### config.mk
export PLATFORM = ihp-sg13g2
export DESIGN_NAME = counter_param_flat
export DESIGN_NICKNAME = d
export VERILOG_FILES = /design/src/rtl/counter_pkg.sv /design/src/rtl/counter_param_if.sv /design/src/rtl/counter_next.sv /design/src/rtl/counter_param.sv /design/src/flat_wrapper.sv
export SDC_FILE = /design/constraint.sdc
export NUM_CORES = 1
export LEC_CHECK = 0
export BUFFER_PORTS_ARGS = -buffer_cell sg13g2_buf_2
export CORE_MARGIN = 17
export CORE_UTILIZATION = 40
export DETAILED_ROUTE_END_ITERATION = 8
export SLEW_MARGIN = 20
export SYNTH_ARGS = -nofsm -noshare
export SYNTH_HDL_FRONTEND = slang
export SYNTH_SLANG_ARGS = --single-unit
### constraint.sdc
create_clock -name clk -period 4.3 [get_ports clk]
set_input_delay 0.645 -clock clk [delete_from_list [all_inputs] [get_ports clk]]
set_output_delay 0.645 -clock clk [all_outputs]
set_load 0.01 [all_outputs]
### src/rtl/counter_pkg.sv
// Shared definitions for the counter slice: mode encodings and parameter defaults.
// Boundary behaviour is selected at build time by COUNTER_SAT_EN (see counter_next).
`timescale 1ns/1ps
package counter_pkg;

  localparam int              WIDTH_DEF = 32;
  localparam longint unsigned STEP_DEF  = 3;

  typedef enum logic [1:0] {
    MODE_UP_STEP = 2'b00,
    MODE_DOWN    = 2'b01,
    MODE_UP      = 2'b10,
    MODE_LOAD    = 2'b11
  } mode_e;

  function automatic logic is_count_mode(input mode_e m);
    return (m != MODE_LOAD);
  endfunction

endpackage

### src/rtl/counter_param_if.sv
// Control/data bundle of one counter stage; the slave side is the counter itself.
`timescale 1ns/1ps
interface counter_param_if #(
  parameter int WIDTH = counter_pkg::WIDTH_DEF
);
  logic             enable;
  logic             cin;
  logic [1:0]       mode;
  logic [WIDTH-1:0] D;
  logic [WIDTH-1:0] Q;
  logic             rco;
  logic             load;

  modport master (
    output enable, cin, mode, D,
    input  Q, rco, load
  );

  modport slave (
    input  enable, cin, mode, D,
    output Q, rco, load
  );
endinterface

### src/rtl/counter_next.sv
// Combinational next-count and boundary flag for one counter stage.
// With COUNTER_SAT_EN defined the count clamps at the range limits instead of wrapping.
`timescale 1ns/1ps
module counter_next
  import counter_pkg::*;
#(
  parameter int              WIDTH = WIDTH_DEF,
  parameter longint unsigned STEP  = STEP_DEF
) (
  input  logic [WIDTH-1:0] q,
  input  mode_e            mode,
  output logic [WIDTH-1:0] q_next,
  output logic             bound
);

  localparam logic [WIDTH:0] STEP_EXT = {1'b0, WIDTH'(STEP)};
  localparam logic [WIDTH:0] ONE_EXT  = (WIDTH+1)'(1);

  // The extra top bit of each intermediate is the carry/borrow out of the range.
  function automatic logic [WIDTH-1:0] limit_up(input logic [WIDTH:0] sum);
`ifdef COUNTER_SAT_EN
    return sum[WIDTH] ? {WIDTH{1'b1}} : sum[WIDTH-1:0];
`else
    return sum[WIDTH-1:0];
`endif
  endfunction

  function automatic logic [WIDTH-1:0] limit_down(input logic [WIDTH:0] diff);
`ifdef COUNTER_SAT_EN
    return diff[WIDTH] ? {WIDTH{1'b0}} : diff[WIDTH-1:0];
`else
    return diff[WIDTH-1:0];
`endif
  endfunction

  logic [WIDTH:0] sum_step;
  logic [WIDTH:0] sum_one;
  logic [WIDTH:0] diff_one;

  always_comb begin
    sum_step = {1'b0, q} + STEP_EXT;
    sum_one  = {1'b0, q} + ONE_EXT;
    diff_one = {1'b0, q} - ONE_EXT;
    q_next   = q;
    bound    = 1'b0;
    case (mode)
      MODE_UP_STEP: begin
        q_next = limit_up(sum_step);
        bound  = sum_step[WIDTH];
      end
      MODE_DOWN: begin
        q_next = limit_down(diff_one);
        bound  = diff_one[WIDTH];
      end
      MODE_UP: begin
        q_next = limit_up(sum_one);
        bound  = sum_one[WIDTH];
      end
      default: begin
        q_next = q;
        bound  = 1'b0;
      end
    endcase
  end

endmodule

### src/rtl/counter_param.sv
// Cascadable up/down/load counter stage with registered Q, rco and load strobe.
// Boundary behaviour (wrap or clamp) follows the COUNTER_SAT_EN build macro.
`timescale 1ns/1ps
module counter_param
  import counter_pkg::*;
#(
  parameter int              WIDTH = WIDTH_DEF,
  parameter longint unsigned STEP  = STEP_DEF
) (
  input  logic            clk,
  input  logic            reset,
  counter_param_if.slave  bus
);

  mode_e            mode_s;
  logic [WIDTH-1:0] cnt_nxt;
  logic             bound;
  logic [WIDTH-1:0] cnt_p1;
  logic             rco_p1;
  logic             load_p1;

  assign mode_s = mode_e'(bus.mode);

  counter_next #(
    .WIDTH (WIDTH),
    .STEP  (STEP)
  ) u_next (
    .q      (cnt_p1),
    .mode   (mode_s),
    .q_next (cnt_nxt),
    .bound  (bound)
  );

  // Stage p1: load has priority over counting and ignores the cascade carry.
  always_ff @(posedge clk or negedge reset) begin
    if (!reset) begin
      cnt_p1  <= '0;
      rco_p1  <= 1'b0;
      load_p1 <= 1'b0;
    end else if (bus.enable && !is_count_mode(mode_s)) begin
      cnt_p1  <= bus.D;
      rco_p1  <= 1'b0;
      load_p1 <= 1'b1;
    end else if (bus.enable && bus.cin) begin
      cnt_p1  <= cnt_nxt;
      rco_p1  <= bound;
      load_p1 <= 1'b0;
    end else begin
      rco_p1  <= 1'b0;
      load_p1 <= 1'b0;
    end
  end

  assign bus.Q    = cnt_p1;
  assign bus.rco  = rco_p1;
  assign bus.load = load_p1;

endmodule

### src/flat_wrapper.sv
// flat-port wrapper written by rule: the top's interface ports become plain ports
module counter_param_flat import counter_pkg::*;
#(
  parameter int              WIDTH = WIDTH_DEF,
  parameter longint unsigned STEP  = STEP_DEF
)
  (clk, reset, bus_enable, bus_cin, bus_mode, bus_D, bus_Q, bus_rco, bus_load);
  counter_param_if #(.WIDTH(WIDTH)) bus_i ();
  input  logic clk;
  input  logic reset;
  input wire logic [$bits(bus_i.enable)-1:0] bus_enable;
  input wire logic [$bits(bus_i.cin)-1:0] bus_cin;
  input wire logic [$bits(bus_i.mode)-1:0] bus_mode;
  input wire logic [$bits(bus_i.D)-1:0] bus_D;
  output wire logic [$bits(bus_i.Q)-1:0] bus_Q;
  output wire logic [$bits(bus_i.rco)-1:0] bus_rco;
  output wire logic [$bits(bus_i.load)-1:0] bus_load;
  assign bus_i.enable = bus_enable;
  assign bus_i.cin = bus_cin;
  assign bus_i.mode = bus_mode;
  assign bus_i.D = bus_D;
  assign bus_Q = bus_i.Q;
  assign bus_rco = bus_i.rco;
  assign bus_load = bus_i.load;
  counter_param #(.WIDTH(WIDTH), .STEP(STEP)) u_core (.clk(clk), .reset(reset), .bus(bus_i));
endmodule
# Yosys cells after proc, flatten, opt, wreduce, memory -nomap -nowiden
# Cells that the tools add are included.
# totals
reg_bits,34
latch_bits,0
ram_bits,0
mem_bits_ro,0
inputBits,38
out_inout_bits,34
wordCells,23
n_memories,0
# op_classes
addsub,3
n_mul,0
n_div,0
n_lt_le_gt_ge,0
n_eq_ne,3
shifts,0
muxes,7
bitwise_logic,0
reduce_logical,7
# op_table
op,count
32-bit one-hot mux with 3 select lines,1
32-bit 2-to-1 mux,2
"32-bit by 1-bit adder with 33-bit output, second input constant",1
"32-bit by 2-bit adder with 33-bit output, second input constant",1
"32-bit by 1-bit subtractor with 33-bit output, second input constant",1
4-bit nonzero test,1
1-bit 2-to-1 mux,3
1-bit one-hot mux with 3 select lines,1
"2-bit by 1-bit equality test with 1-bit output, second input constant",1
"2-bit equality test, second input constant",1
1-bit logical AND,2
2-bit zero test,1
"2-bit != test, second input constant",1
2-bit AND reduction,1
2-bit nonzero test,1
1-bit zero test,1

# Longest topological paths before layout
# Gate-level depths: netlist of run 1.
# depth
ltp_word,5
ltp_mapped,9
depth_no_buf,6

# Modules after synthesis
# Synthesis of run 1 repeated with hierarchy kept, for this count alone.
# hier_totals
cells_unflattened,355
hier_area_um2,5579.1
# by_module_without_submodules
mod,n_inst,cells_each,area_per_inst_um2,seq_area_each_um2
counter_param,1,110,2984.7,1665.6
counter_next,1,245,2594.4,0.0

# Worst setup path after synthesis of run 1
# OpenSTA, ideal clock, no wires.
# synth_path
path_type,input port to flip-flop
from,input bus_mode[1]
to,register u_core.cnt_p1[19] (netlist: u_core.bus.Q[19])
setup_ns,0.121
arrival_ns,1.594
t_required_ns,4.179
setup_slack_ns,2.584
stages,7
path_buffers,1
cell_sequence,buf_2 > nor2b_2 > a21oi_1 > and3_1 > a221oi_1 > a21oi_1 > or3_1
# synth_via
elab_chain_len,5
word_cells_on_any_way,12
classes_between,eq/ne (3); mux (3); reduce/logical (6)
# synth_rtl
item,line,source
from (decl),flat_wrapper.sv:13,input wire logic [$bits(bus_i.mode)-1:0] bus_mode;
2-bit != test,counter_pkg.sv:17,return (m != MODE_LOAD);
1-bit zero test,counter_param.sv:40,end else if (bus.enable && !is_count_mode(mode_s)) begin
1-bit logical AND,counter_param.sv:40,
4-bit nonzero test (no line) or 2-bit nonzero test (tied branches),--,
2-bit AND reduction (no line),--,
to (signal assigned),counter_param.sv:41,cnt_p1 <= bus.D;
to (signal assigned),counter_param.sv:45,cnt_p1 <= cnt_nxt;
to (decl),counter_param.sv:18,logic [WIDTH-1:0] cnt_p1;
# Several ways; a longest one is shown, not always the timed one. The select of a mux whose other input is x is not followed.
# A chain may end at the register's enable or synchronous reset.

# Worst setup path in the final report of run 1
# layout_path
from,input bus_mode[1]
to,register u_core.cnt_p1[20] (netlist: u_core.bus.Q[20])
# Same word-level chain as after synthesis.

==> results of run 1 <==
routing by layer:
| layer | wire [um] | part of all wire [%] |
|---|---|---|
| Metal2 | 8820 | 48 |
| Metal3 | 8090 | 44 |
| Metal4 | 1260 | 6.9 |
| Metal5 | 87 | 0.48 |
final cells by class:
type / instances / area share, %
timing repair buffer: 129 / 14.9
sequential: 34 / 23.3
clock inverter: 6 / 0.457
inverter: 16 / 1.22
clock buffer: 9 / 1.83
multi-input combinational: 408 / 58.3
worst max path at each step:
| stage | from | endpoint | slack (ns) | cells past startpoint |
|---|---|---|---|---|
| after floorplan | bus_mode[1] | u_core.bus.Q[19]$_DFFE_PN0P_ | 2.58 | 7 |
| after global placement | bus_mode[1] | u_core.bus.Q[29]$_DFFE_PN0P_ | 2.09 | 9 |
| after detailed placement | bus_mode[1] | u_core.bus.Q[29]$_DFFE_PN0P_ | 2.05 | 9 |
| after CTS | u_core.bus.Q[0]$_DFFE_PN0P_ | u_core.bus.Q[28]$_DFFE_PN0P_ | 2.30 | 7 |
| after global routing | u_core.bus.Q[5]$_DFFE_PN0P_ | u_core.bus.Q[28]$_DFFE_PN0P_ | 2.09 | 7 |
| final | bus_mode[1] | u_core.bus.Q[20]$_DFFE_PN0P_ | 2.24 | 9 |
cells in the mapped netlist, drive strengths merged (11+ instances only):
master  count
nor2       43
inv        16
nand4      22
xnor2      15
dfrbpq     34
nor4       21
nor3       25
nand2      39
o21ai      53
buf        60
nand3      36
a221oi     14
a21oi      34
and2       11
a22oi      19
worst max-delay path: stages:
cell and delay (ns):
buf_2 0.08, buf_1 0.13, nor2b_1 0.21, buf_1 0.21
buf_1 0.21, buf_1 0.22, nor2_1 0.12, a221oi_1 0.22
o21ai_1 0.12
logic make-up (layout without fill, tap and decap cells):
kind of cell	after synthesis	after routing	synth area share [%]
AO/OA/AOI/OAI	128	128	19.7
XOR/XNOR	24	24	5.27
buffers and inverters	76	160	11.8
flip-flops	34	34	25.2
multiplexers	2	2	0.549
AND/OR/NAND/NOR	254	254	37.5
flip-flops by register name, indices dropped and copies added (netlist names):
signal           count
u_core.bus.Q        32
u_core.bus.rco       1
u_core.bus.load      1
per-stage QoR:
stage	hold slack (ns)	area, um^2
finish	0.374	7140
global route	0.440	7140
CTS	0.375	7140
detailed placement	0.359	6980
global placement	0.358	6980
floorplan	0.381	6610
power by group through the flow:
stage / Clock (mW) / Combinational (mW) / Sequential (mW)
finish: 0.169 / 0.427 / 0.586
global route: 0.186 / 0.469 / 0.598
CTS: 0.173 / 0.423 / 0.586
detailed placement: 0 / 0.420 / 0.590
global placement: 0 / 0.413 / 0.588
floorplan: 0 / 0.327 / 0.569
cells in the final DEF, fill, tap and decap left out, types with 6 or more instances in the layout:
cell and count:
nor4_1 14, nor2_1 41, a221oi_1 14, or3_1 6, nand4_1 22, nor3_1 25
a22oi_1 19, and4_1 8, o21ai_1 53, buf_1 58, dfrbpq_1 34, buf_2 71
nand2_1 38, inv_1 22, buf_4 9, and3_1 8, and2_1 11, a21o_1 8
nand3b_1 10, xor2_1 9, nor4_2 7, or2_1 9, nand3_1 36, nand2b_1 10
a21oi_1 34, xnor2_1 15
==> impl_metrics.ini, run 1 <==
[global_route]
metal4_usage_pct = 0.311
grt_use_metal2_pct = 23.8
busiest_layer = Metal2
grt_max_degree = 9
antenna_found_initial = 0
first_global_vias = 4134
grt.total_usage_pct = 9.42
grt_pass1_wl_um = 28300
gr-total-overflow = 0
use_metal3_pct = 14.6

[timing]
final_hold_viol_count = 0
timing.fmax_mhz = 485
tns_ns = 0
setup_viol = 0
fin_crit_sh_pct = 48.0
rsz0062_at_grt = no
clock_skew_ns = 0.00742
setup_ws_ns = 2.24
tightestPinTransition_ns = 0.514
drv_slew = 0
drv_fanout = 0
relSlewSlack_pct = 79.5
min_period_ns = 2.06

[power_and_ir_drop]
power.density_nw_per_um2 = 165
seqPwrFrac_pct = 49.6
clkPwrFrac_pct = 14.3
intPower_mw = 0.763
p_total_mw = 1.18
peakVddDrop_mv = 3.41
combPwrFrac_pct = 36.1
netSwitchingPower_mw = 0.418
p_sw_share_pct = 35.4
leakagePower_nw = 568

[layout]
fillers = 1053
drive_above_1_share_pct = 15.4
synthToLayoutAreaGrowth_pct = 8.10
finalNonFillerCells = 602
final_util_pct = 44.7
multi_input_area_um2 = 4160
antenna_cells = 0
nNetsFinal = 636
seqCellArea_um2 = 1670

[logic_synthesis]
yosys-top-cells-area = dfrbpq_1 (25%), o21ai_1 (7.3%), nand3_1 (4.9%)
yosysSeqAreaShare_pct = 25.2
synth.distinct_cells = 36
synth_top_area_share_pct = 25.2
synth_cells = 518
ys_ff_latch = 34
synth.net_count = 556
synth_largest_area_cell = dfrbpq_1
mappedNetlistArea_um2 = 6610
synthFlopType = dfrbpq_1
ys_warn_count = 1
avgSynthCellArea_um2 = 12.8

[clock_tree]
cts_root_buf = buf_4
cts_made_buffers = 9
tritoncts = built
post_cts_resized = 0
cts_hold_buf = 0
insertion_delay_ns = 0.24
clk_path_buf_depth = 2
cts.htree.levels = 3
path_clk_slew_ns = 0.04
clock_sinks = 34
post-cts-setup-buffers = 0

[drt]
drc = 0
num_vias = 4282
drt-initial-drc-count = 432
routedWlPerCell_um = 30.3
drt_first_pass_iters = 5
ant_nets = 0
via_per_inst = 7.11
drt-total-wl_um = 18300

[flow_run]
drv_cap = 0

[setup_path]
crit_type = input port to register
r2r_slack_ns = 2.25
cp-start-kind = input port
end_kind = register
cp_max_fo = 8
critPathArrivalTime_ns = 2.17
reg2reg_from = u_core.bus.Q[2]$_DFFE_PN0P_
critPathRequiredTime_ns = 4.40
reg2reg_depth = 7
r2r_end = u_core.bus.Q[28]$_DFFE_PN0P_

[floorplan]
rows = 33
die_area_um2 = 26400
core_um2 = 16000
die_h_um = 163
start_util_pct = 41.3
ios = 72
die_w_um = 163
taps = 0

[min_path]
hold_end = u_core.bus.Q[10]$_DFFE_PN0P_
min_delay_path_depth = 2
hp-class = register to register
min_from = u_core.bus.Q[10]$_DFFE_PN0P_

[placed_design]
portBuffers = 71
dp_slack_ns = 2.05
gp_congestion = 0.538
dp_cells = 587
dp_hpwl_um = 14700

[run_status]
outcome = finished, final reports clean
(Power assumes the default switching activity.)
==> run 2: changes to the inputs <==
- clock period: 4.3 -> 1.85 ns (I/O delays scaled with it)
==> run 2 against run 1 <==
- first-iteration DRC count stayed put
- clock-buffer cell count stayed put
- setup slack got worse by 2.1 ns
- power increased by 130%
- clock power increased by 140%
- critical path depth decreased by 2
- worst hold slack lost 0.17 ns
- clock skew rose by 0.0037 ns
- non-clock buffer count up 18
- sequential share of layout area shrank 0.46 points
- utilization grew 0.91 points
- critical path type is now register to register
- critical endpoint is now u_core.bus.Q[16]$_DFFE_PN0P_
- largest cell class unchanged
==> impl_metrics.ini, run 2 (synthesis gave the netlist of run 1 again) <==
[run_status]
outcome = finished, final reports clean

[drt]
drt-total-wl_um = 18400
ant_nets = 0
wl_metal3_um = 8140
drt_first_pass_iters = 5
routedWlPerCell_um = 29.6
drt-initial-drc-count = 432
wl_metal2_um = 8560
drc = 0
via_per_inst = 7.07
num_vias = 4382
routed-wl-metal4_um = 1460

[floorplan]
taps = 0
start_util_pct = 41.3
die_w_um = 163
core_um2 = 16000
die_h_um = 163
ios = 72
rows = 33
die_area_um2 = 26400

[setup_path]
critPathRequiredTime_ns = 1.98
r2r_slack_ns = 0.11
crit_type = register to register
end_kind = register
cp-start-kind = register
cp_max_fo = 8
critPathArrivalTime_ns = 1.87

[layout]
synthToLayoutAreaGrowth_pct = 10.3
nNetsFinal = 654
mostFrequentLayoutCells = buf_2 (79), buf_1 (68), o21ai_1 (53)
fillers = 1062
drive_above_1_share_pct = 16.3
largest_register_ff_count = 32
antenna_cells = 0
final_common_cell = buf_2
seqCellArea_um2 = 1670
multi_input_area_um2 = 4160
final_cell_area_um2 = 7290

[clock_tree]
post-cts-setup-buffers = 0
cts.htree.levels = 3
cts_made_buffers = 9
cts_hold_buf = 0
clk_path_buf_depth = 2
tritoncts = built
insertion_delay_ns = 0.24
post_cts_resized = 0
path_clk_slew_ns = 0.05
cts_root_buf = buf_4
clock_sinks = 34

[global_route]
grt.total_usage_pct = 9.52
antenna_found_initial = 0
grt_max_degree = 9
grt_pass1_wl_um = 28600
first_global_vias = 4207
gr-total-overflow = 0

[placed_design]
portBuffers = 71
dp_hpwl_um = 14700
dpl_cell_area_um2 = 7120
gp_congestion = 0.559

[flow_run]
drv_cap = 0

[power_and_ir_drop]
power.density_nw_per_um2 = 380
leakagePower_nw = 559
peakVddDrop_mv = 4.68

[timing]
min_period_ns = 1.74
relSlewSlack_pct = 79.0
setup_viol = 0
tightestPinTransition_ns = 0.526
final_hold_viol_count = 0
timing.fmax_mhz = 573
clock_skew_ns = 0.0111
drv_fanout = 0
drv_slew = 0
fin_crit_sh_pct = 94.3
rsz0062_at_grt = no
tns_ns = 0

[min_path]
hp-class = input port to register
run 2: per-layer routing:
| metal | global-route usage (%) | part of all wire (%) | up-vias |
|---|---|---|---|
| Metal5 | 0.108 | 1.1 | - |
| Metal4 | 0.208 | 7.9 | 24 |
| Metal3 | 14.7 | 44 | 252 |
| Metal2 | 24.1 | 47 | 2013 |
| Metal1 | - | - | 2093 |
run 2: worst paths after layout:
kind                                              start                      endpoint  cells after the start
setup reg to reg            u_core.bus.Q[7]$_DFFE_PN0P_  u_core.bus.Q[16]$_DFFE_PN0P_                      7
max in group asynchronous                         reset  u_core.bus.Q[22]$_DFFE_PN0P_                      3
hold / removal                                 bus_D[1]   u_core.bus.Q[1]$_DFFE_PN0P_                      3
setup / recovery            u_core.bus.Q[7]$_DFFE_PN0P_  u_core.bus.Q[16]$_DFFE_PN0P_                      7
hold reg to reg            u_core.bus.Q[17]$_DFFE_PN0P_  u_core.bus.Q[17]$_DFFE_PN0P_                      2
min in group asynchronous                         reset  u_core.bus.Q[16]$_DFFE_PN0P_                      1
run 2: stage by stage:
| step | setup slack, ns | util, % | std cells | total power [mW] | hold slack [ns] |
|---|---|---|---|---|---|
| 3_3_place_gp | 0.224 | 44.6 | 605 | 2.36 | 0.362 |
| 4_1_cts | 0.176 | 45.6 | 620 | 2.77 | 0.191 |
| 6_report | 0.106 | 45.6 | 620 | 2.77 | 0.200 |
| 3_5_place_dp | 0.190 | 44.6 | 605 | 2.37 | 0.354 |
| 5_1_grt | 0.0207 | 45.6 | 620 | 2.95 | 0.186 |
| 2_1_floorplan | 0.402 | - | 518 | 2.08 | 0.373 |
run 2: final cells by class:
| class | count | area share (%) |
|---|---|---|
| sequential | 34 | 22.9 |
| inverter | 16 | 1.20 |
| clock inverter | 6 | 0.448 |
| timing repair buffer | 147 | 16.6 |
| clock buffer | 9 | 1.79 |
| multi-input combinational | 408 | 57.1 |
run 2: critical path, stage by stage, from the launching register on:
cell      delay [ns]
dfrbpq_1        0.25
nand3_1         0.30
buf_1           0.18
or2_2           0.16
nor4_2          0.31
nor2_1          0.10
a221oi_1        0.22
nand3b_1        0.12
run 2: power by group:
| part | switching (mW) | total [mW] | internal (mW) |
|---|---|---|---|
| sequential | 0.159 | 1.36 | 1.20 |
| combinational | 0.614 | 1.01 | 0.397 |
| clock | 0.210 | 0.398 | 0.188 |
| total | 0.983 | 2.77 | 1.79 |
